`config.mk`:
```
export PLATFORM = asap7
export DESIGN_NAME = fetch_unit
export DESIGN_NICKNAME = d
export VERILOG_FILES = /design/src/rtl/fetch_unit_pkg.sv /design/src/rtl/fetch_unit_next_pc.sv /design/src/rtl/fetch_unit.sv
export SDC_FILE = /design/constraint.sdc
export NUM_CORES = 1
export LEC_CHECK = 0
export BUFFER_PORTS_ARGS = -buffer_cell BUFx3_ASAP7_75t_R
export CAP_MARGIN = 40
export CORE_MARGIN = 1
export CORE_UTILIZATION = 25
export CORNER = BC
export DETAILED_ROUTE_END_ITERATION = 6
export GPL_ROUTABILITY_DRIVEN = 0
export PLACE_DENSITY = 0.48
export SYNTH_ARGS = -nofsm -noshare
export SYNTH_HDL_FRONTEND = slang
export SYNTH_HIERARCHICAL = 1
export SYNTH_MINIMUM_KEEP_SIZE = 0
export SYNTH_SLANG_ARGS = --single-unit
```
`constraint.sdc`:
```
# times in ps, capacitances in fF
create_clock -name clock -period 320 [get_ports clock]
set_input_delay 32 -clock clock [delete_from_list [all_inputs] [get_ports clock]]
set_output_delay 32 -clock clock [all_outputs]
set_load 2 [all_outputs]
```
`src/rtl/fetch_unit_pkg.sv`:
```
// fetch_unit_pkg: shared encodings for the instruction fetch stage.
// Holds the next_PC_select codes, the fetch FSM state codes and the PC step.
package fetch_unit_pkg;

    // next_PC_select encodings fed back from IF/ID
    localparam logic [1:0] PCSEL_SEQ    = 2'b00;
    localparam logic [1:0] PCSEL_BRANCH = 2'b01;
    localparam logic [1:0] PCSEL_JAL    = 2'b10;
    localparam logic [1:0] PCSEL_JALR   = 2'b11;

    // Fetch FSM states (legacy-compatible constant encoding)
    typedef logic [1:0] fetch_state_t;
    localparam fetch_state_t ST_REQ  = 2'd0;
    localparam fetch_state_t ST_WAIT = 2'd1;
    localparam fetch_state_t ST_HOLD = 2'd2;

    // Sequential PC step in bytes
    localparam int unsigned PC_INCREMENT = 4;

endpackage

```
`src/rtl/fetch_unit_next_pc.sv`:
```
// fetch_next_pc: combinational redirect detection and target selection.
// Targets are forced to word alignment.
module fetch_next_pc
    import fetch_unit_pkg::*;
#(
    parameter int ADDRESS_BITS = 20
) (
    input  logic                    branch,
    input  logic [1:0]              next_PC_select,
    input  logic [ADDRESS_BITS-1:0] branch_target,
    input  logic [ADDRESS_BITS-1:0] JAL_target,
    input  logic [ADDRESS_BITS-1:0] JALR_target,
    output logic                    redirect,
    output logic [ADDRESS_BITS-1:0] target
);

    // Decode the select code into a redirect flag and an aligned target
    always_comb begin
        redirect = 1'b0;
        target   = branch_target;
        case (next_PC_select)
            PCSEL_SEQ:    redirect = 1'b0;
            PCSEL_BRANCH: redirect = branch;
            PCSEL_JAL: begin
                redirect = 1'b1;
                target   = JAL_target;
            end
            PCSEL_JALR: begin
                redirect = 1'b1;
                target   = JALR_target;
            end
            default:      redirect = 1'b0;
        endcase
        target[1:0] = 2'b00;
    end

endmodule

```
`src/rtl/fetch_unit.sv`:
```
// fetch_unit: instruction fetch stage. Owns the PC, issues one read at a
// time to instruction memory and presents instruction/PC pairs to IF/ID.
// Optional perf counters are built when FETCH_PERF_COUNTERS_EN is defined.
module fetch_unit
    import fetch_unit_pkg::*;
#(
    parameter int                      CORE         = 0,
    parameter int                      DATA_WIDTH   = 32,
    parameter int                      ADDRESS_BITS = 20,
    parameter logic [ADDRESS_BITS-1:0] RESET_PC     = '0
) (
    input  logic                    clock,
    input  logic                    reset,
    input  logic                    branch,
    input  logic [ADDRESS_BITS-1:0] branch_target,
    input  logic [ADDRESS_BITS-1:0] JAL_target,
    input  logic [ADDRESS_BITS-1:0] JALR_target,
    input  logic [1:0]              next_PC_select,
    input  logic                    stall,
    output logic                    imem_req_valid,
    output logic [ADDRESS_BITS-1:0] imem_req_addr,
    input  logic                    imem_req_ready,
    input  logic                    imem_rsp_valid,
    input  logic [DATA_WIDTH-1:0]   imem_rsp_data,
    output logic [DATA_WIDTH-1:0]   instruction,
    output logic [ADDRESS_BITS-1:0] inst_PC,
    output logic                    inst_valid,
    output logic [31:0]             fetch_count,
    output logic [31:0]             squash_count
);

    if (ADDRESS_BITS < 3 || CORE < 0 || RESET_PC[1:0] != 2'b00) begin : g_bad_cfg
        $error("fetch_unit: invalid parameter configuration");
    end

    logic [ADDRESS_BITS-1:0] pc;
    fetch_state_t            state;
    logic                    started;
    logic                    drop;
    logic                    skid_valid;
    logic [DATA_WIDTH-1:0]   skid_data;
    logic [ADDRESS_BITS-1:0] skid_pc;
    logic                    redirect;
    logic [ADDRESS_BITS-1:0] redirect_target;
    logic                    accept;
    logic                    rsp_in;
    logic                    capture;

    fetch_next_pc #(
        .ADDRESS_BITS (ADDRESS_BITS)
    ) u_next_pc (
        .branch         (branch),
        .next_PC_select (next_PC_select),
        .branch_target  (branch_target),
        .JAL_target     (JAL_target),
        .JALR_target    (JALR_target),
        .redirect       (redirect),
        .target         (redirect_target)
    );

    // started keeps the request low while reset is held and for the release cycle
    assign imem_req_valid = started && (state == ST_REQ);
    assign imem_req_addr  = pc;
    assign accept         = imem_req_valid && imem_req_ready;
    assign rsp_in         = (state == ST_WAIT) && imem_rsp_valid;
    assign capture        = rsp_in && !drop && !redirect;

    // PC and FSM; redirect wins over everything, a request still in flight
    // (or accepted this very cycle) is waited out with drop set
    always_ff @(posedge clock or negedge reset) begin
        if (!reset) begin
            pc      <= RESET_PC;
            state   <= ST_REQ;
            started <= 1'b0;
            drop    <= 1'b0;
        end else begin
            started <= 1'b1;
            if (redirect) begin
                pc <= redirect_target;
                if (((state == ST_WAIT) && !imem_rsp_valid) || accept) begin
                    state <= ST_WAIT;
                    drop  <= 1'b1;
                end else begin
                    state <= ST_REQ;
                    drop  <= 1'b0;
                end
            end else begin
                case (state)
                    ST_REQ: begin
                        if (accept) state <= ST_WAIT;
                    end
                    ST_WAIT: begin
                        if (imem_rsp_valid) begin
                            drop <= 1'b0;
                            if (!drop) begin
                                pc    <= pc + ADDRESS_BITS'(PC_INCREMENT);
                                state <= stall ? ST_HOLD : ST_REQ;
                            end else begin
                                state <= ST_REQ;
                            end
                        end
                    end
                    ST_HOLD: begin
                        if (!stall) state <= ST_REQ;
                    end
                    default: state <= ST_REQ;
                endcase
            end
        end
    end

    // IF/ID output register and 1-entry skid for a response caught under stall
    always_ff @(posedge clock or negedge reset) begin
        if (!reset) begin
            instruction <= '0;
            inst_PC     <= '0;
            inst_valid  <= 1'b0;
            skid_valid  <= 1'b0;
            skid_data   <= '0;
            skid_pc     <= '0;
        end else if (redirect) begin
            inst_valid <= 1'b0;
            skid_valid <= 1'b0;
        end else if (stall) begin
            if (capture) begin
                if (!inst_valid) begin
                    instruction <= imem_rsp_data;
                    inst_PC     <= pc;
                    inst_valid  <= 1'b1;
                end else begin
                    skid_valid <= 1'b1;
                    skid_data  <= imem_rsp_data;
                    skid_pc    <= pc;
                end
            end
        end else begin
            if (capture) begin
                instruction <= imem_rsp_data;
                inst_PC     <= pc;
                inst_valid  <= 1'b1;
            end else if (skid_valid) begin
                instruction <= skid_data;
                inst_PC     <= skid_pc;
                inst_valid  <= 1'b1;
                skid_valid  <= 1'b0;
            end else begin
                inst_valid <= 1'b0;
            end
        end
    end

`ifdef FETCH_PERF_COUNTERS_EN
    logic        discard;
    logic [31:0] fetch_cnt;
    logic [31:0] squash_cnt;

    assign discard = rsp_in && (drop || redirect);

    // Count captured and squashed responses; both wrap naturally
    always_ff @(posedge clock or negedge reset) begin
        if (!reset) begin
            fetch_cnt  <= '0;
            squash_cnt <= '0;
        end else begin
            if (capture) fetch_cnt  <= fetch_cnt + 32'd1;
            if (discard) squash_cnt <= squash_cnt + 32'd1;
        end
    end

    assign fetch_count  = fetch_cnt;
    assign squash_count = squash_cnt;
`else
    assign fetch_count  = '0;
    assign squash_count = '0;
`endif

endmodule

```
`asap7_excerpts/config.mk`:
```
# From asap7/config.mk (excerpt)
# The design's config.mk overrides what is set with ?=.
export DONT_USE_CELLS          = *x1p*_ASAP7* *xp*_ASAP7*
export DONT_USE_CELLS          += SDF* ICG*
export MIN_ROUTING_LAYER       ?= M2
export MIN_CLK_ROUTING_LAYER   ?= M4
export MAX_ROUTING_LAYER       ?= M7
```
`asap7_excerpts/tech.lef`:
```
# From asap7/lef/asap7_tech_1x_201209.lef (excerpt)
LAYER M2
  TYPE ROUTING ;
  DIRECTION HORIZONTAL ;
  WIDTH 0.018 ;
  PITCH 0.045 0.036 ;
END M2
LAYER M3
  TYPE ROUTING ;
  DIRECTION VERTICAL ;
  PITCH 0.036 ;
  WIDTH 0.018 ;
END M3
LAYER M4
  TYPE ROUTING ;
  DIRECTION HORIZONTAL ;
  PITCH 0.048 ;
  WIDTH 0.024 ;
END M4
LAYER M5
  TYPE ROUTING ;
  DIRECTION VERTICAL ;
  PITCH 0.048 ;
  WIDTH 0.024 ;
END M5
LAYER M6
  TYPE ROUTING ;
  DIRECTION HORIZONTAL ;
  PITCH 0.064 ;
  WIDTH 0.032 ;
END M6
LAYER M7
  TYPE ROUTING ;
  DIRECTION VERTICAL ;
  PITCH 0.064 ;
  WIDTH 0.032 ;
  TYPE ROUTING ;
  DIRECTION VERTICAL ;
END M7
# From asap7/lef/asap7sc7p5t_28_R_1x_220121a.lef (excerpt)
SITE asap7sc7p5t
  CLASS CORE ;
  SIZE 0.054 BY 0.270 ;
END asap7sc7p5t
```
`asap7_excerpts/setRC.tcl`:
```
# From asap7/setRC.tcl (excerpt)
# Resistance in kohm and capacitance in fF, per um of wire. Final timing uses extracted values instead.
set_layer_rc -layer M2 -resistance 4.62311E-02 -capacitance 1.84542E-01
set_layer_rc -layer M3 -resistance 3.63251E-02 -capacitance 1.53955E-01
set_layer_rc -layer M4 -resistance 2.03083E-02 -capacitance 1.89434E-01
set_layer_rc -layer M5 -resistance 1.93005E-02 -capacitance 1.71593E-01
set_layer_rc -layer M6 -resistance 1.18619E-02 -capacitance 1.76146E-01
set_layer_rc -layer M7 -resistance 1.25311E-02 -capacitance 1.47030E-01
set_wire_rc -signal -resistance 3.23151E-02 -capacitance 1.73323E-01
set_wire_rc -clock -resistance 5.13971E-02 -capacitance 1.44549E-01
```
`asap7_excerpts/cells.lib`:
```
/* Parts of the Liberty data used for synthesis and timing (excerpt, values as in the source). It
   holds, for a selection of cell families, the type with the most instances after synthesis of run
   1. Some cells of the worst setup path after synthesis of run 1 are included. Delay tables are
   given for some arcs of that path, cut to the rows and columns near its slews and loads. Where
   several tables fit an arc's edges, the slowest sets its delay; tables that set no delay on this
   path are left out. Units and nominal conditions, the same in each file, are given once.
   Everything else is left out. */
/* asap7/lib/NLDM/asap7sc7p5t_AO_RVT_FF_nldm_211120.lib.gz */
library (asap7sc7p5t_AO_RVT_FF_nldm_211120) {
  delay_model : table_lookup;
  capacitive_load_unit (1,ff);
  leakage_power_unit : "1pW";
  time_unit : "1ps";
  voltage_unit : "1V";
  nom_temperature : 0;
  nom_voltage : 0.77;
  operating_conditions (PVT_0P77V_0C) {
    process : 1;
    temperature : 0;
    voltage : 0.77;
  }
  lu_table_template (delay_template_7x7_x1) {
    variable_1 : input_net_transition;
    variable_2 : total_output_net_capacitance;
  }
  cell (AO21x1_ASAP7_75t_R) {
    area : 0.08748;
    leakage_power () {
      value : 82.0151;
    }
    pin (Y) {
      direction : output;
      function : "(A1 * A2) + (B)";
      max_capacitance : 46.08;
    }
    pin (A1) {
      direction : input;
      capacitance : 0.620008;
    }
    pin (A2) {
      direction : input;
      capacitance : 0.634173;
    }
    pin (B) {
      direction : input;
      capacitance : 0.634463;
    }
  }
  cell (AO31x2_ASAP7_75t_R) {
    area : 0.23328;
    pin (Y) {
      direction : output;
      function : "(A1 * A2 * A3) + (B)";
      max_capacitance : 92.16;
      timing () {
        related_pin : "A1";
        timing_sense : positive_unate;
        timing_type : combinational;
        cell_rise (delay_template_7x7_x1) {
          index_1 ("20, 40, 80");
          index_2 ("1.44, 2.88");
          values ( \
            "19.2428, 21.7983", \
            "22.7915, 25.3844", \
            "27.7916, 30.3608" \
          );
        }
      }
    }
    pin (A1) {
      direction : input;
      capacitance : 1.23661;
    }
    pin (A2) {
      direction : input;
      capacitance : 1.15767;
    }
    pin (A3) {
      direction : input;
      capacitance : 1.1476;
    }
    pin (B) {
      direction : input;
      capacitance : 0.995971;
    }
  }
}
/* asap7/lib/NLDM/asap7sc7p5t_INVBUF_RVT_FF_nldm_220122.lib.gz */
library (asap7sc7p5t_INVBUF_RVT_FF_nldm_211120) {
  lu_table_template (delay_template_7x7_x1) {
    variable_1 : input_net_transition;
    variable_2 : total_output_net_capacitance;
  }
  cell (BUFx2_ASAP7_75t_R) {
    area : 0.0729;
    leakage_power () {
      value : 86.9786;
    }
    pin (Y) {
      direction : output;
      function : "A";
      max_capacitance : 92.16;
      timing () {
        related_pin : "A";
        timing_sense : positive_unate;
        timing_type : combinational;
        cell_rise (delay_template_7x7_x1) {
          index_1 ("5, 10, 20, 40");
          index_2 ("1.44, 2.88, 5.76, 11.52, 23.04");
          values ( \
            "12.833, 15.1458, 19.2469, 27.0069, 42.2618", \
            "14.375, 16.6819, 20.7855, 28.5441, 43.7948", \
            "17.1077, 19.4002, 23.4934, 31.2509, 46.5124", \
            "20.8177, 23.184, 27.2907, 35.1222, 50.3904" \
          );
        }
      }
    }
    pin (A) {
      direction : input;
      capacitance : 0.577042;
    }
  }
  cell (BUFx3_ASAP7_75t_R) {
    area : 0.08748;
    pin (Y) {
      direction : output;
      function : "A";
      max_capacitance : 92.16;
      timing () {
        related_pin : "A";
        timing_sense : positive_unate;
        timing_type : combinational;
        cell_fall (delay_template_7x7_x1) {
          index_1 ("5, 10");
          index_2 ("2.88, 5.76");
          values ( \
            "13.7857, 16.5021", \
            "15.4008, 18.1104" \
          );
        }
      }
    }
    pin (A) {
      direction : input;
      capacitance : 0.693513;
    }
  }
  cell (INVx1_ASAP7_75t_R) {
    area : 0.04374;
    leakage_power () {
      value : 32.6162;
    }
    pin (Y) {
      direction : output;
      function : "!A";
      max_capacitance : 46.08;
      timing () {
        related_pin : "A";
        timing_sense : negative_unate;
        timing_type : combinational;
        cell_rise (delay_template_7x7_x1) {
          index_1 ("5, 10, 20, 40");
          index_2 ("0.72, 1.44");
          values ( \
            "5.14806, 7.10554", \
            "6.61307, 8.77241", \
            "8.68634, 11.5546", \
            "11.5826, 15.3862" \
          );
        }
      }
    }
    pin (A) {
      direction : input;
      capacitance : 0.683716;
    }
  }
}
/* asap7/lib/NLDM/asap7sc7p5t_OA_RVT_FF_nldm_211120.lib.gz */
library (asap7sc7p5t_OA_RVT_FF_nldm_211120) {
  lu_table_template (delay_template_7x7_x1) {
    variable_1 : input_net_transition;
    variable_2 : total_output_net_capacitance;
  }
  cell (OA21x2_ASAP7_75t_R) {
    area : 0.10206;
    pin (Y) {
      direction : output;
      function : "(A1 * B) + (A2 * B)";
      max_capacitance : 92.16;
      timing () {
        related_pin : "B";
        timing_sense : positive_unate;
        timing_type : combinational;
        when : "(A1 * !A2)";
        cell_rise (delay_template_7x7_x1) {
          index_1 ("10, 20");
          index_2 ("1.44, 2.88");
          values ( \
            "17.1387, 19.688", \
            "18.9316, 21.4773" \
          );
        }
      }
    }
    pin (A1) {
      direction : input;
      capacitance : 0.618357;
    }
    pin (A2) {
      direction : input;
      capacitance : 0.64849;
    }
    pin (B) {
      direction : input;
      capacitance : 0.636321;
    }
  }
}
/* asap7/lib/NLDM/asap7sc7p5t_SEQ_RVT_FF_nldm_220123.lib */
library (asap7sc7p5t_SEQ_RVT_FF_nldm_220123) {
  cell (DFFASRHQNx1_ASAP7_75t_R) {
    area : 0.37908;
    leakage_power () {
      value : 190.671;
    }
    pin (QN) {
      direction : output;
      function : "IQN";
      max_capacitance : 46.08;
    }
    pin (CLK) {
      direction : input;
      capacitance : 0.503152;
    }
    pin (D) {
      direction : input;
      capacitance : 0.623429;
    }
    pin (RESETN) {
      direction : input;
      capacitance : 0.802909;
    }
    pin (SETN) {
      direction : input;
      capacitance : 1.16446;
    }
    ff (IQN,IQNN) {
      clear : "!SETN";
      clocked_on : "CLK";
      next_state : "!D";
      preset : "!RESETN";
    }
  }
}
```
# Yosys cells after proc, flatten, opt, wreduce, memory -nomap -nowiden
# Index checks and enable logic that the tools add are counted.
# totals
ff_bits,130
out_inout_bits,138
word_cells,86
# op_classes
add_sub_neg,1
eq_ne,14
mux,38
bitwise_logic,1
n_reduce_logical,22
# ops
operator,count
$mux W20,9
$mux W32,5
$pmux W20 S2,1
$add A20 B3 Y20 const B,1
$mux W1,15
$ne A3 B3 Y1 const B,5
$mux W2,6
$reduce_and A3 Y1,3
$reduce_and A4 Y1,2
$eq A2 B2 Y1 const B,3
$logic_and A1 B1 Y1,6
$pmux W2 S3,1
$reduce_bool A2 Y1,3
$eq A2 B1 Y1 const B,2
$logic_not A2 Y1,2
$ne A2 B1 Y1 const B,2
$logic_not A1 Y1,3
$ne A3 B1 Y1 const B,1
$pmux W1 S3,1
$ne A2 B2 Y1 const B,1
$reduce_and A2 Y1,1
$reduce_or A2 Y1,1
$logic_or A1 B1 Y1,1
$not A1 Y1,1

# Longest topological paths before layout
# Gate-level depths: netlist of run 1.
# logic_depth
word_depth,8
depth_mapped,10
ltp_nobuf,5

# Hierarchy
# The synthesis of run 1 kept the hierarchy.
# modules_own_cells
mod,n_inst,cells_each,area_each_um2,seq_area_each_um2
fetch_unit,1,839,116.655,49.280
fetch_next_pc,1,102,9.667,0.000

# Worst setup path after synthesis of run 1
# No wires, ideal clock.
# synth_timing
path_kind,input to register
startpoint,input next_PC_select[1]
endpoint,register inst_PC[10]
setup_ps,14.7
arrival_time_ps,225.3
required_ps,305.3
path_slack_ps,80.0
path_stages,10
n_path_buf,5
path_cell_list,BUFx3 > BUFx2 > AO21x1 > INVx1 > BUFx2 > OA21x2 > AO21x1 > BUFx2 > BUFx2 > AO31x2
# synth_via
elab_chain_cells,7
word_cells_on_any_way,14
# synth_rtl
element,line_no,source
start: declaration,fetch_unit.sv:18,"input logic [1:0] next_PC_select,"
$eq A2 B2 Y1,fetch_unit_next_pc.sv:21,case (next_PC_select)
$reduce_or A2 Y1 (no line),--,
$pmux W1 S3 (*),fetch_unit_next_pc.sv:21,
net redirect,fetch_unit.sv:43,logic redirect;
$logic_not A1 Y1,fetch_unit.sv:66,assign capture = rsp_in && !drop && !redirect;
$logic_and A1 B1 Y1,fetch_unit.sv:66,
$ne A2 B1 Y1 (no line) (tied with other cells),--,
$reduce_and A4 Y1 (no line) / $mux W20 (equally long branches),--,
end signal: assignment,fetch_unit.sv:128,inst_PC <= pc;
end signal: assignment,fetch_unit.sv:139,inst_PC <= pc;
end signal: assignment,fetch_unit.sv:143,inst_PC <= skid_pc;
end: declaration,fetch_unit.sv:26,"output logic [ADDRESS_BITS-1:0] inst_PC,"
# The timed path passes the listed nets; every way through them passes the cells marked *.
# A chain may end at the register's enable or synchronous reset.

# Worst setup path after layout of run 1
# layout_timing
startpoint,register state[1]
endpoint,register instruction[14]
# layout_via
elab_chain_cells,6
word_cells_on_any_way,9
# layout_rtl
element,line_no,source
start: declaration,fetch_unit.sv:37,fetch_state_t state;
start signal: assignment,fetch_unit.sv:97,state <= stall ? ST_HOLD : ST_REQ;
$eq A2 B1 Y1 (*),fetch_unit.sv:65,assign rsp_in = (state == ST_WAIT) && imem_rsp_valid;
$logic_and A1 B1 Y1 (*),fetch_unit.sv:65,
$logic_and A1 B1 Y1 (*) (2 in series),fetch_unit.sv:66,
$ne A2 B1 Y1 (no line) (tied with other cells),--,
$reduce_and A4 Y1 (no line) / $mux W32 (equally long branches),--,
end signal: assignment,fetch_unit.sv:127,instruction <= imem_rsp_data;
end signal: assignment,fetch_unit.sv:138,instruction <= imem_rsp_data;
end signal: assignment,fetch_unit.sv:142,instruction <= skid_data;
end: declaration,fetch_unit.sv:25,"output logic [DATA_WIDTH-1:0] instruction,"
# Mark *: on every way between the ends. The rest lies on a longest branch, timed or not.

# The excerpt's cells in the synthesized netlist of run 1
# synth_cell_usage
cell_type,count,area_um2
INVx1,149,6.517
BUFx2,139,10.133
DFFASRHQNx1,130,49.280
AO21x1,82,7.173
OA21x2,52,5.307
AO31x2,20,4.666
BUFx3,4,0.350
other types (28),365,42.894
all cells,941,126.321

# Worst setup path after synthesis of run 1, arc by arc
# No wires, ideal clock.
# synth_path_start
path_kind,input to register
port_arrival_ps,32.0
# synth_arcs
cell_type,arc,edge_in_out,input_slew_ps,load_fF,cell_delay_ps
BUFx3,A -> Y,fall -> fall,0.0,5.67,14.8
BUFx2,A -> Y,fall -> fall,12.6,10.44,27.5
AO21x1,B -> Y,fall -> fall,28.6,1.26,21.3
INVx1,A -> Y,fall -> rise,10.1,1.19,8.1
BUFx2,A -> Y,rise -> rise,10.0,5.67,20.7
OA21x2,B -> Y,rise -> rise,19.7,2.85,21.4
AO21x1,A2 -> Y,rise -> rise,13.0,0.58,14.0
BUFx2,A -> Y,rise -> rise,7.1,2.37,15.0
BUFx2,A -> Y,rise -> rise,10.3,12.21,29.5
AO31x2,A1 -> Y,rise -> rise,38.9,0.62,21.1
# synth_capture
arrival_time_ps,225.3
required_ps,305.3
path_slack_ps,80.0

==> results.sh, run 1 <==
export IMPL_synth_flop_cell="DFFASRHQNx1"
export IMPL_rows=82
export IMPL_ant_nets=0
export IMPL_grt_max_degree=86
export IMPL_synthTopCellsByArea="DFFASRHQNx1, BUFx2, AO21x1"
export IMPL_yosys_area_top_type="DFFASRHQNx1"
export IMPL_post_drt_wl_per_cell_um=2.37
export IMPL_grt_pass1_vias=8931
export IMPL_synth_seq_cells=130
export IMPL_status="complete, no violations"
export IMPL_synth_seq_area_share_pct=39.0
export IMPL_cp_buffers_inverters=1
export IMPL_ys_types=35
export IMPL_postCtsSetupBuffers=0
export IMPL_crit_chain="NAND2x1 > OR3x1 > OA21x2 > BUFx6f > OA31x2"
export IMPL_drt_total_wl_um=3370
export IMPL_dieArea_um2=599
export IMPL_vdd_drop_max_mv=4.68
export IMPL_synth_area_um2=126
export IMPL_cts_root_buf="BUFx8"
export IMPL_yosysWarnings=33
export IMPL_synthXorXnorAreaFrac_pct=0.889
export IMPL_report_final_slew_viol_count=0
export IMPL_layout_commonest_cell="BUFx3"
export IMPL_r2r_cells=5
export IMPL_path_max_fanout=19
export IMPL_mostFrequentLayoutCells="BUFx3, INVx1, TIEHIx1"
export IMPL_post_synth_fa_ha_maj_area_fraction_pct=0
export IMPL_fin_setup_tns_ps=0
export IMPL_arrival_ps=285
export IMPL_regToRegSetupSlack_ps=79
export IMPL_max_clock_path_buffers=2
export IMPL_syn_inst=941
export IMPL_relSlewSlack_pct=63.4
export IMPL_worstSetupEndpointType="flip-flop"
export IMPL_grt_pass1_wl_um=5010
export IMPL_min_path_type="input pin to async pin"
export IMPL_clock_sinks=130
export IMPL_vias=9612
export IMPL_start_util_pct=25.5
export IMPL_reg2reg_from="state[1]$_DFFE_PN0P_"
export IMPL_clkTransAtPathRegs_ps=10
export IMPL_tightest_slew_ps=117
export IMPL_cts_tree="built"
export IMPL_h_tree_depth=4
export IMPL_synth_compound_area_share_pct=29.8
export IMPL_chipWidth_um=24.5
export IMPL_hpwl_um=2270
export IMPL_critPathLaunchType="flip-flop"
export IMPL_synth_top_area_share_pct=39.0
export IMPL_drc=0
export IMPL_drive_gt1_share_pct=37.2
export IMPL_max_freq_mhz=4140
export IMPL_powerDensity_mw_per_mm2=17000
export IMPL_grt_overflow=0
export IMPL_maxCapViolCount=0
export IMPL_finalCritPeriodShare_pct=75.5
export IMPL_period_needed_ps=241
export IMPL_cp_startpoint="state[1]$_DFFE_PN0P_"
export IMPL_clock_skew_ps=4.04
export IMPL_numCtsBuffers=17
export IMPL_viasPerCell=6.76
export IMPL_p_total_mw=2.65
export IMPL_critPathRequiredTime_ps=364
export IMPL_ios=238
export IMPL_syn_avg_cell_area_um2=0.134
export IMPL_portBuffers=167
export IMPL_finalSetupViolations=0
export IMPL_hold_viol=0
export IMPL_clkLatencyLatePin_ps=61
export IMPL_crit_cells=5
export IMPL_p_leak_nw=77.6
export IMPL_max_stage_delay_ps=56
export IMPL_cpLargestDelayFamily="compound AO/OA/AOI/OAI gates"
export IMPL_fin_area_um2=156
export IMPL_synthToLayoutAreaGrowth_pct=23.5
export IMPL_n_antenna_cell=0
export IMPL_reg2reg_to="instruction[14]$_DFFE_PN0P_"
export IMPL_rsz0062_at_grt="no"
export IMPL_postPlaceCellArea_um2=145
export IMPL_crit_end="instruction[14]$_DFFE_PN0P_"
export IMPL_synth_comb_area_leader="compound AO/OA/AOI/OAI gates"
export IMPL_async_flop_share_pct=100
export IMPL_grt_usage_pct=6.83
export IMPL_drtIter0Drc=248
export IMPL_synth_simple_area_share_pct=15.9
export IMPL_crit_slowest_cell="DFFASRHQNx1"
export IMPL_firstDrtPassIters=4
export IMPL_worstSetupPathType="flip-flop to flip-flop"
export IMPL_fp_coreArea_um2=496
export IMPL_nets=1345
export IMPL_dieHeight_um=24.5
==> final cells by class <==
cell class / count / area (um^2)
clock buffers: 22 / 6.36
clock inverters: 10 / 0.846
fillers: 2364 / 340
inverters: 149 / 6.53
multi-input cells: 511 / 59.0
flip-flops and latches: 130 / 49.3
well taps: 164 / 4.78
tie cells: 197 / 8.62
repair buffers: 239 / 20.7
==> Yosys cell counts, types with 3 or more instances <==
cell type    instances
AOI21x1             17
NOR2x1              28
INVx1              149
OR3x1               28
AO31x2              20
OAI21x1              4
AND3x1              64
OA211x2             40
OA21x2              52
NOR2x2              11
OA31x2              31
BUFx2              139
OR4x1               11
XNOR2x2              7
OR5x1                8
AND4x1               3
AND2x2              30
DFFASRHQNx1        130
NOR3x1               4
NAND2x1             24
BUFx6f               3
BUFx3                4
AO221x1             35
AO21x1              82
==> worst min-delay path, delay by kind of cell <==
kind     cells  cell delay, ps
buf+inv      3              48
==> power by group <==
part	internal (mW)	switching, mW	leakage, nW	total, mW
Combinational	0.521	0.439	55.8	0.960
Clock	0.584	0.317	6.98	0.901
Sequential	0.724	0.0623	14.8	0.787
Total	1.83	0.818	77.6	2.65
==> registers in the layout (all words and copies together) (netlist names) <==
| register | flops |
|---|---|
| inst_valid | 1 |
| skid_valid | 1 |
| skid_data | 32 |
| imem_req_addr | 20 |
| skid_pc | 20 |
| drop | 1 |
| inst_PC | 20 |
| instruction | 32 |
| state | 2 |
| started | 1 |
==> how the worst min path moves through the flow <==
stage	to	slack (ps)	cells past startpoint
floorplan	drop$_DFFE_PN0P_	15	0
global placement	skid_pc[15]$_DFFE_PN0P_	39	1
finish	skid_pc[19]$_DFFE_PN0P_	4	3
CTS	imem_req_addr[19]$_DFFE_PN0P_	0.4	5
global route	imem_req_addr[17]$_DFFE_PN0P_	3	4
detailed placement	skid_pc[15]$_DFFE_PN0P_	39	1
==> cells by family after synthesis <==
logic type      after synthesis
buf+inv                     297
compound gates              290
simple gates                214
flops                       130
xor+xnor                      7
other cells                   3
==> routing by layer <==
layer / global-route usage [%] / share of wire (%) / wire [um]
M5: 2.38 / 4.8 / 163
M7: 0 / 0 / 0
M4: 2.72 / 9.9 / 334
M6: 0 / 0 / 0
M3: 13.3 / 46 / 1560
M2: 15.2 / 39 / 1310
==> metrics by stage <==
step           std cells  hold WS (ps)  setup slack [ps]  utilization (%)
5_1_grt             1422          3.07              70.8             31.5
4_1_cts             1422         0.444              76.6             31.5
2_1_floorplan       1135          15.1              80.0                -
3_3_place_gp        1343          38.7              60.8             29.3
3_5_place_dp        1343          39.1              62.8             29.3
6_report            1422          4.48              78.6             31.5
==> repair_timing <==
action | CTS | global route
setup endpoints to repair | 0 | 0
hold buffers | 47 | 0
gates resized for setup | 0 | 0
hold endpoints to repair | 101 | 0
Note: power is estimated with default switching activity, not from simulation.
==> inputs of run 2 (changes only) <==
ABC_AREA = 1   (was not set)
PLACE_DENSITY = 0.49   (was 0.48)
clock period = 195 ps   (was 320 ps; I/O delays follow)
==> run 2 against run 1 <==
Net effect: the run now ends with negative setup slack unresolved; cell area rose by 14%; synthesized cell count is 0.96% higher; area after synthesis up 2.9%; die area grew 2.7%; sequential power rose by 75%; register-to-register slack worse by 80 ps; largest cell class unchanged; largest power group unchanged.
==> results.sh, run 2 <==
export IMPL_rsz0062_at_grt="yes"
export IMPL_drtIter0Drc=197
export IMPL_maxCapViolCount=0
export IMPL_ios=238
export IMPL_drt_total_wl_um=3340
export IMPL_seq_power_share_pct=30.1
export IMPL_clkLatencyLatePin_ps=67
export IMPL_portBuffers=167
export IMPL_netlist_top_cells_count="DFFASRHQNx1, NOR2x1, INVx1"
export IMPL_pwr_share_clk_pct=31.5
export IMPL_nets=1572
export IMPL_clock_sinks=130
export IMPL_syn_avg_cell_area_um2=0.137
export IMPL_grt_overflow=0
export IMPL_r2r_cells=9
export IMPL_finalNonFillerCells=1653
export IMPL_place_inst=1438
export IMPL_vdd_drop_max_mv=8.68
export IMPL_period_needed_ps=196
export IMPL_arrival_ps=239
export IMPL_cts_tree="built"
export IMPL_fp_coreArea_um2=516
export IMPL_min_path_type="input pin to flip-flop"
export IMPL_p_sw_share_pct=33.8
export IMPL_n_antenna_cell=0
export IMPL_seq_area_um2=49.3
export IMPL_synth_area_um2=130
export IMPL_fin_setup_tns_ps=-4.61
export IMPL_viasPerCell=5.87
export IMPL_rows=84
export IMPL_critPathRequiredTime_ps=238
export IMPL_fill_cells=2480
export IMPL_synth_seq_cells=130
export IMPL_worstSetupPathType="flip-flop to flip-flop"
export IMPL_chipWidth_um=24.8
export IMPL_cts_root_buf="BUFx8"
export IMPL_max_freq_mhz=5090
export IMPL_critPathLaunchType="flip-flop"
export IMPL_violations="negative setup slack"
export IMPL_async_flop_share_pct=100
export IMPL_ant_nets=0
export IMPL_clock_skew_ps=5.96
export IMPL_p_switching_mw=1.56
export IMPL_postPlaceCellArea_um2=156
export IMPL_reg_top3="instruction (32), skid_data (32)"
export IMPL_path_max_fanout=9
export IMPL_numCtsBuffers=17
export IMPL_vias=9710
export IMPL_grt_pass1_vias=9551
export IMPL_p_leak_nw=99.9
export IMPL_hold_viol=0
export IMPL_grt_max_degree=43
export IMPL_ys_types=30
export IMPL_synthTopCellsByArea="DFFASRHQNx1, NAND3x1, NOR2x1"
export IMPL_tightest_slew_ps=107
export IMPL_synth_top_area_share_pct=37.9
export IMPL_intPower_mw=3.05
export IMPL_dieHeight_um=24.8
export IMPL_finalCritPeriodShare_pct=101
export IMPL_synthToLayoutAreaGrowth_pct=36.9
export IMPL_dieArea_um2=615
export IMPL_multi_input_area_um2=64.6
export IMPL_drive_gt1_share_pct=33.5
export IMPL_report_final_slew_viol_count=0
export IMPL_drc=0
export IMPL_finalSetupViolations=7
export IMPL_mostFrequentLayoutCells="BUFx3, BUFx2, TIEHIx1"
export IMPL_syn_inst=950
export IMPL_hpwl_um=2400
export IMPL_relSlewSlack_pct=66.6
export IMPL_status="complete, but fails checks"
export IMPL_h_tree_depth=4
export IMPL_clkTransAtPathRegs_ps=11
export IMPL_synth_flop_cell="DFFASRHQNx1"
export IMPL_start_util_pct=25.2
export IMPL_post_drt_wl_per_cell_um=2.02
export IMPL_synth_seq_area_share_pct=37.9
export IMPL_min_path_cells=5
export IMPL_yosys_area_top_type="DFFASRHQNx1"
export IMPL_fin_area_um2=178
export IMPL_firstDrtPassIters=3
export IMPL_layout_commonest_cell="BUFx3"
export IMPL_fin_ws_ps=-1.42
export IMPL_yosysWarnings=33
export IMPL_powerDensity_mw_per_mm2=25900
export IMPL_max_clock_path_buffers=2
export IMPL_combPwrFrac_pct=38.4
export IMPL_worstSetupEndpointType="flip-flop"
export IMPL_grt_pass1_wl_um=5160
export IMPL_yosysMostFrequentCell="DFFASRHQNx1"
export IMPL_grt_usage_pct=6.81
## run 2: cell count changes after synthesis, sizes merged, moves of 40 or more
| cell | change |
|---|---|
| AND3 | -60 |
| NAND2 | +75 |
| NAND3 | +112 |
| NOR2 | +91 |
| OA21 | -44 |
| OA211 | -40 |
| OAI21 | +73 |
## run 2: cells by family after synthesis
| family | Yosys count | synth area share [%] |
|---|---|---|
| compound gates | 214 | 18.0 |
| xor+xnor | 7 | 0.863 |
| buf+inv | 242 | 12.6 |
| flops | 130 | 37.9 |
| other cells | 3 | 0.101 |
| simple gates | 354 | 30.5 |
## run 2: worst max-delay path: stages, from the launching register on
cell and delay (ps):
DFFASRHQNx1 46, INVx2 9, NAND3x1 12, NOR2x2 17
OAI21x1 15, NAND2x2 14, BUFx3 18, BUFx6f 18
OAI21x1 13, NAND2x1 9
## run 2: through the flow
| stage | power (mW) | hold slack (ps) | worst slack [ps] | utilization (%) |
|---|---|---|---|---|
| after CTS | 4.64 | 0.457 | -2.31 | 34.3 |
| after global placement | 3.07 | 31.4 | -4.77 | 30.3 |
| after floorplan | 2.53 | 2.60 | -10.4 | - |
| after detailed placement | 3.07 | 31.2 | -2.72 | 30.3 |
| after global routing | 4.78 | 0.128 | -8.91 | 34.5 |
| final | 4.60 | 2.64 | -1.42 | 34.5 |
## run 2: routing by layer
metal | wire length, um | GRT usage (%) | part of all wire [%]
M7 | 0 | 0 | 0
M6 | 0 | 0 | 0
M5 | 106 | 1.94 | 3.2
M4 | 319 | 3.33 | 9.6
M3 | 1580 | 13.1 | 47
M2 | 1340 | 15.0 | 40
## run 2: path summary, 6_finish.rpt
| path | from | end | slack [ps] |
|---|---|---|---|
| worst min-delay path | imem_rsp_data[10] | skid_data[10]$_DFFE_PN0P_ | 3 |
| worst max-delay path | state[0]$_DFFE_PN0P_ | inst_PC[15]$_DFFE_PN0P_ | -1 |
| worst min register to register | skid_data[2]$_DFFE_PN0P_ | instruction[2]$_DFFE_PN0P_ | 46 |
| worst max register to register | state[0]$_DFFE_PN0P_ | inst_PC[15]$_DFFE_PN0P_ | -1 |
| max in group asynchronous | reset | skid_data[2]$_DFFE_PN0P_ | 148 |
| min in group asynchronous | reset | skid_data[16]$_DFFE_PN0P_ | 14 |
## run 2: what timing repair did
item / 4_1_cts / 5_1_grt
endpoints found under the hold margin: 133 / 8
setup buffers: 8 / 5
gates resized for setup: 15 / 8
hold buffers: 156 / 8
pin swaps: 5 / 2
endpoints found under the setup margin: 63 / 73
gates cloned: 6 / 0
## run 2: cell type report
cell class,instances,area share (%)
timing repair buffer,430,21.3
inverter,120,3.01
sequential,130,27.7
tap,168,2.75
clock buffer,22,3.45
multi-input combinational,576,36.3
tie,197,4.84
clock inverter,10,0.614
## run 2: power groups by stage
stage / registers (mW) / logic, mW / clock network [mW]
after floorplan: 1.40 / 1.13 / 0
after global placement: 1.40 / 1.67 / 0
after detailed placement: 1.40 / 1.67 / 0
after CTS: 1.39 / 1.78 / 1.48
after global routing: 1.40 / 1.86 / 1.52
final: 1.38 / 1.77 / 1.45
==> inputs of run 3 (changes only) <==
BUFFER_PORTS_ARGS = not set   (was -buffer_cell BUFx3_ASAP7_75t_R)
DONT_BUFFER_PORTS = 1   (was not set)
PLACE_DENSITY = 0.45   (was 0.49)
SKIP_LAST_GASP = 1   (was not set)
==> run 3 against run 2 <==
Net effect: the run still ends with negative setup slack unresolved; global-route usage down 0.22 points; via count shrank 2.4%; maximum frequency down 10%; critical path type unchanged; critical endpoint is now inst_PC[17]$_DFFE_PN0P_.
==> results.sh, run 3 (synthesis gave the netlist of run 2 again) <==
export IMPL_status="complete, but fails checks"
export IMPL_violations="negative setup slack"
export IMPL_chipWidth_um=24.8
export IMPL_fin_setup_tns_ps=-282
export IMPL_maxCapViolCount=0
export IMPL_clkLatencyLatePin_ps=72
export IMPL_p_leak_nw=101
export IMPL_layout_commonest_cell="BUFx2"
export IMPL_fin_util_pct=33.8
export IMPL_drc=0
export IMPL_h_tree_depth=4
export IMPL_clkTransAtPathRegs_ps=10
export IMPL_viasPerCell=5.99
export IMPL_grt_overflow=0
export IMPL_r2r_cells=8
export IMPL_drive_gt1_share_pct=31.2
export IMPL_ant_nets=0
export IMPL_arrival_ps=259
export IMPL_finalSetupViolations=24
export IMPL_max_clock_path_buffers=2
export IMPL_worstSetupEndpointType="flip-flop"
export IMPL_fill_cells=2395
export IMPL_path_max_fanout=20
export IMPL_clock_sinks=130
export IMPL_n_antenna_cell=0
export IMPL_crit_chain="INVx2 > NAND3x1 > NOR2x2 > OAI21x1 > NAND2x2 > BUFx12f > OAI21x1 > NAND2x1"
export IMPL_fp_coreArea_um2=516
export IMPL_grt_usage_pct=6.59
export IMPL_hpwl_um=2340
export IMPL_cpMostUsedCell="OAI21x1"
export IMPL_seq_area_um2=49.3
export IMPL_rsz0062_at_grt="yes"
export IMPL_min_path_cells=5
export IMPL_rows=84
export IMPL_dieArea_um2=615
export IMPL_reg_top3="instruction (32), skid_data (32)"
export IMPL_vdd_drop_max_mv=6.35
export IMPL_nets=1501
export IMPL_grt_pass1_vias=8978
export IMPL_cts_tree="built"
export IMPL_hold_viol=0
export IMPL_postPlaceCellArea_um2=142
export IMPL_synthToLayoutAreaGrowth_pct=33.9
export IMPL_start_util_pct=25.2
export IMPL_firstDrtPassIters=3
export IMPL_tightest_slew_ps=253
export IMPL_max_stage_delay_ps=45
export IMPL_powerDensity_mw_per_mm2=24700
export IMPL_grt_pass1_wl_um=4980
export IMPL_cts_root_buf="BUFx8"
export IMPL_grt_max_degree=89
export IMPL_fin_ws_ps=-23.6
export IMPL_dieHeight_um=24.8
export IMPL_mostFrequentLayoutCells="BUFx2, TIEHIx1, DFFASRHQNx1"
export IMPL_period_needed_ps=219
export IMPL_crit_slowest_cell="DFFASRHQNx1"
export IMPL_ios=238
export IMPL_max_freq_mhz=4570
export IMPL_min_path_type="input pin to flip-flop"
export IMPL_critPathRequiredTime_ps=235
export IMPL_worstSetupPathType="flip-flop to flip-flop"
export IMPL_drtIter0Drc=142
export IMPL_post_drt_wl_per_cell_um=2.14
export IMPL_multi_input_area_um2=66.1
export IMPL_fin_area_um2=174
export IMPL_dp_slack_ps=-2.61
export IMPL_relSlewSlack_pct=20.9
export IMPL_drt_total_wl_um=3390
export IMPL_finalCritPeriodShare_pct=112
export IMPL_report_final_slew_viol_count=0
export IMPL_numCtsBuffers=17
export IMPL_portBuffers=0
export IMPL_vias=9481
export IMPL_clock_skew_ps=18.1
export IMPL_critPathLaunchType="flip-flop"
run 3: changes by cell type in the layout (fill, tap and decap cells not counted), sizes merged:
cell   previous run  this run
AND2              6         8
BUF             452       380
NAND2           100        99
run 3: report_power, final:
part           switching (mW)  leakage (nW)  internal (mW)
logic                   0.861          79.1          0.609
clock network           0.521          6.72          0.928
registers               0.111          15.6           1.27
total                    1.49           101           2.81
run 3: cell type report:
| type | count | share of cell area (%) |
|---|---|---|
| clock inverter | 10 | 0.619 |
| clock buffer | 22 | 3.50 |
| inverter | 120 | 3.10 |
| timing repair buffer | 358 | 18.8 |
| tie | 197 | 4.95 |
| tap | 168 | 2.81 |
| sequential | 130 | 28.3 |
| multi-input combinational | 577 | 37.9 |
run 3: critical path: cells and delay by family (launching register included):
| family | cells | cell delay (ps) |
|---|---|---|
| buffers and inverters | 2 | 26 |
| AO/OA/AOI/OAI | 2 | 38 |
| flip-flops | 1 | 45 |
| AND/OR/NAND/NOR | 4 | 59 |
run 3: path summary, 6_finish.rpt:
kind	from	end	slack (ps)
max in group asynchronous	reset	skid_pc[3]$_DFFE_PN0P_	100
worst max register to register	state[0]$_DFFE_PN0P_	inst_PC[17]$_DFFE_PN0P_	-24
worst min register to register	skid_data[14]$_DFFE_PN0P_	instruction[14]$_DFFE_PN0P_	50
worst max-delay path	state[0]$_DFFE_PN0P_	inst_PC[17]$_DFFE_PN0P_	-24
min in group asynchronous	reset	imem_req_addr[13]$_DFFE_PN0P_	11
worst min-delay path	imem_rsp_data[11]	skid_data[11]$_DFFE_PN0P_	2
run 3: metal layers:
metal / up-vias / GRT usage [%] / routed length (um) / share of wire [%]
M1: 3664 / - / - / -
M2: 5221 / 14.1 / 1320 / 39
M3: 466 / 12.6 / 1600 / 47
M4: 130 / 3.49 / 330 / 9.7
M5: 0 / 2.24 / 139 / 4.1
M6: 0 / 0 / 0 / 0
M7: - / 0 / 0 / 0
run 3: per-stage QoR:
step           cells  power, mW  hold WS (ps)
5_1_grt         1582       4.47       0.00423
6_report        1582       4.30          2.29
4_1_cts         1537       4.31        0.0802
3_5_place_dp    1274       2.66          10.7
3_3_place_gp    1274       2.66          10.5
2_1_floorplan   1144       2.53          2.60
run 3: what timing repair did:
action                                  in CTS  in global routing
setup buffers                                1                 16
endpoints found under the hold margin      219                 26
endpoints found under the setup margin      90                 76
hold buffers                               229                 31
pin swaps                                   12                 12
cloned                                       1                  7
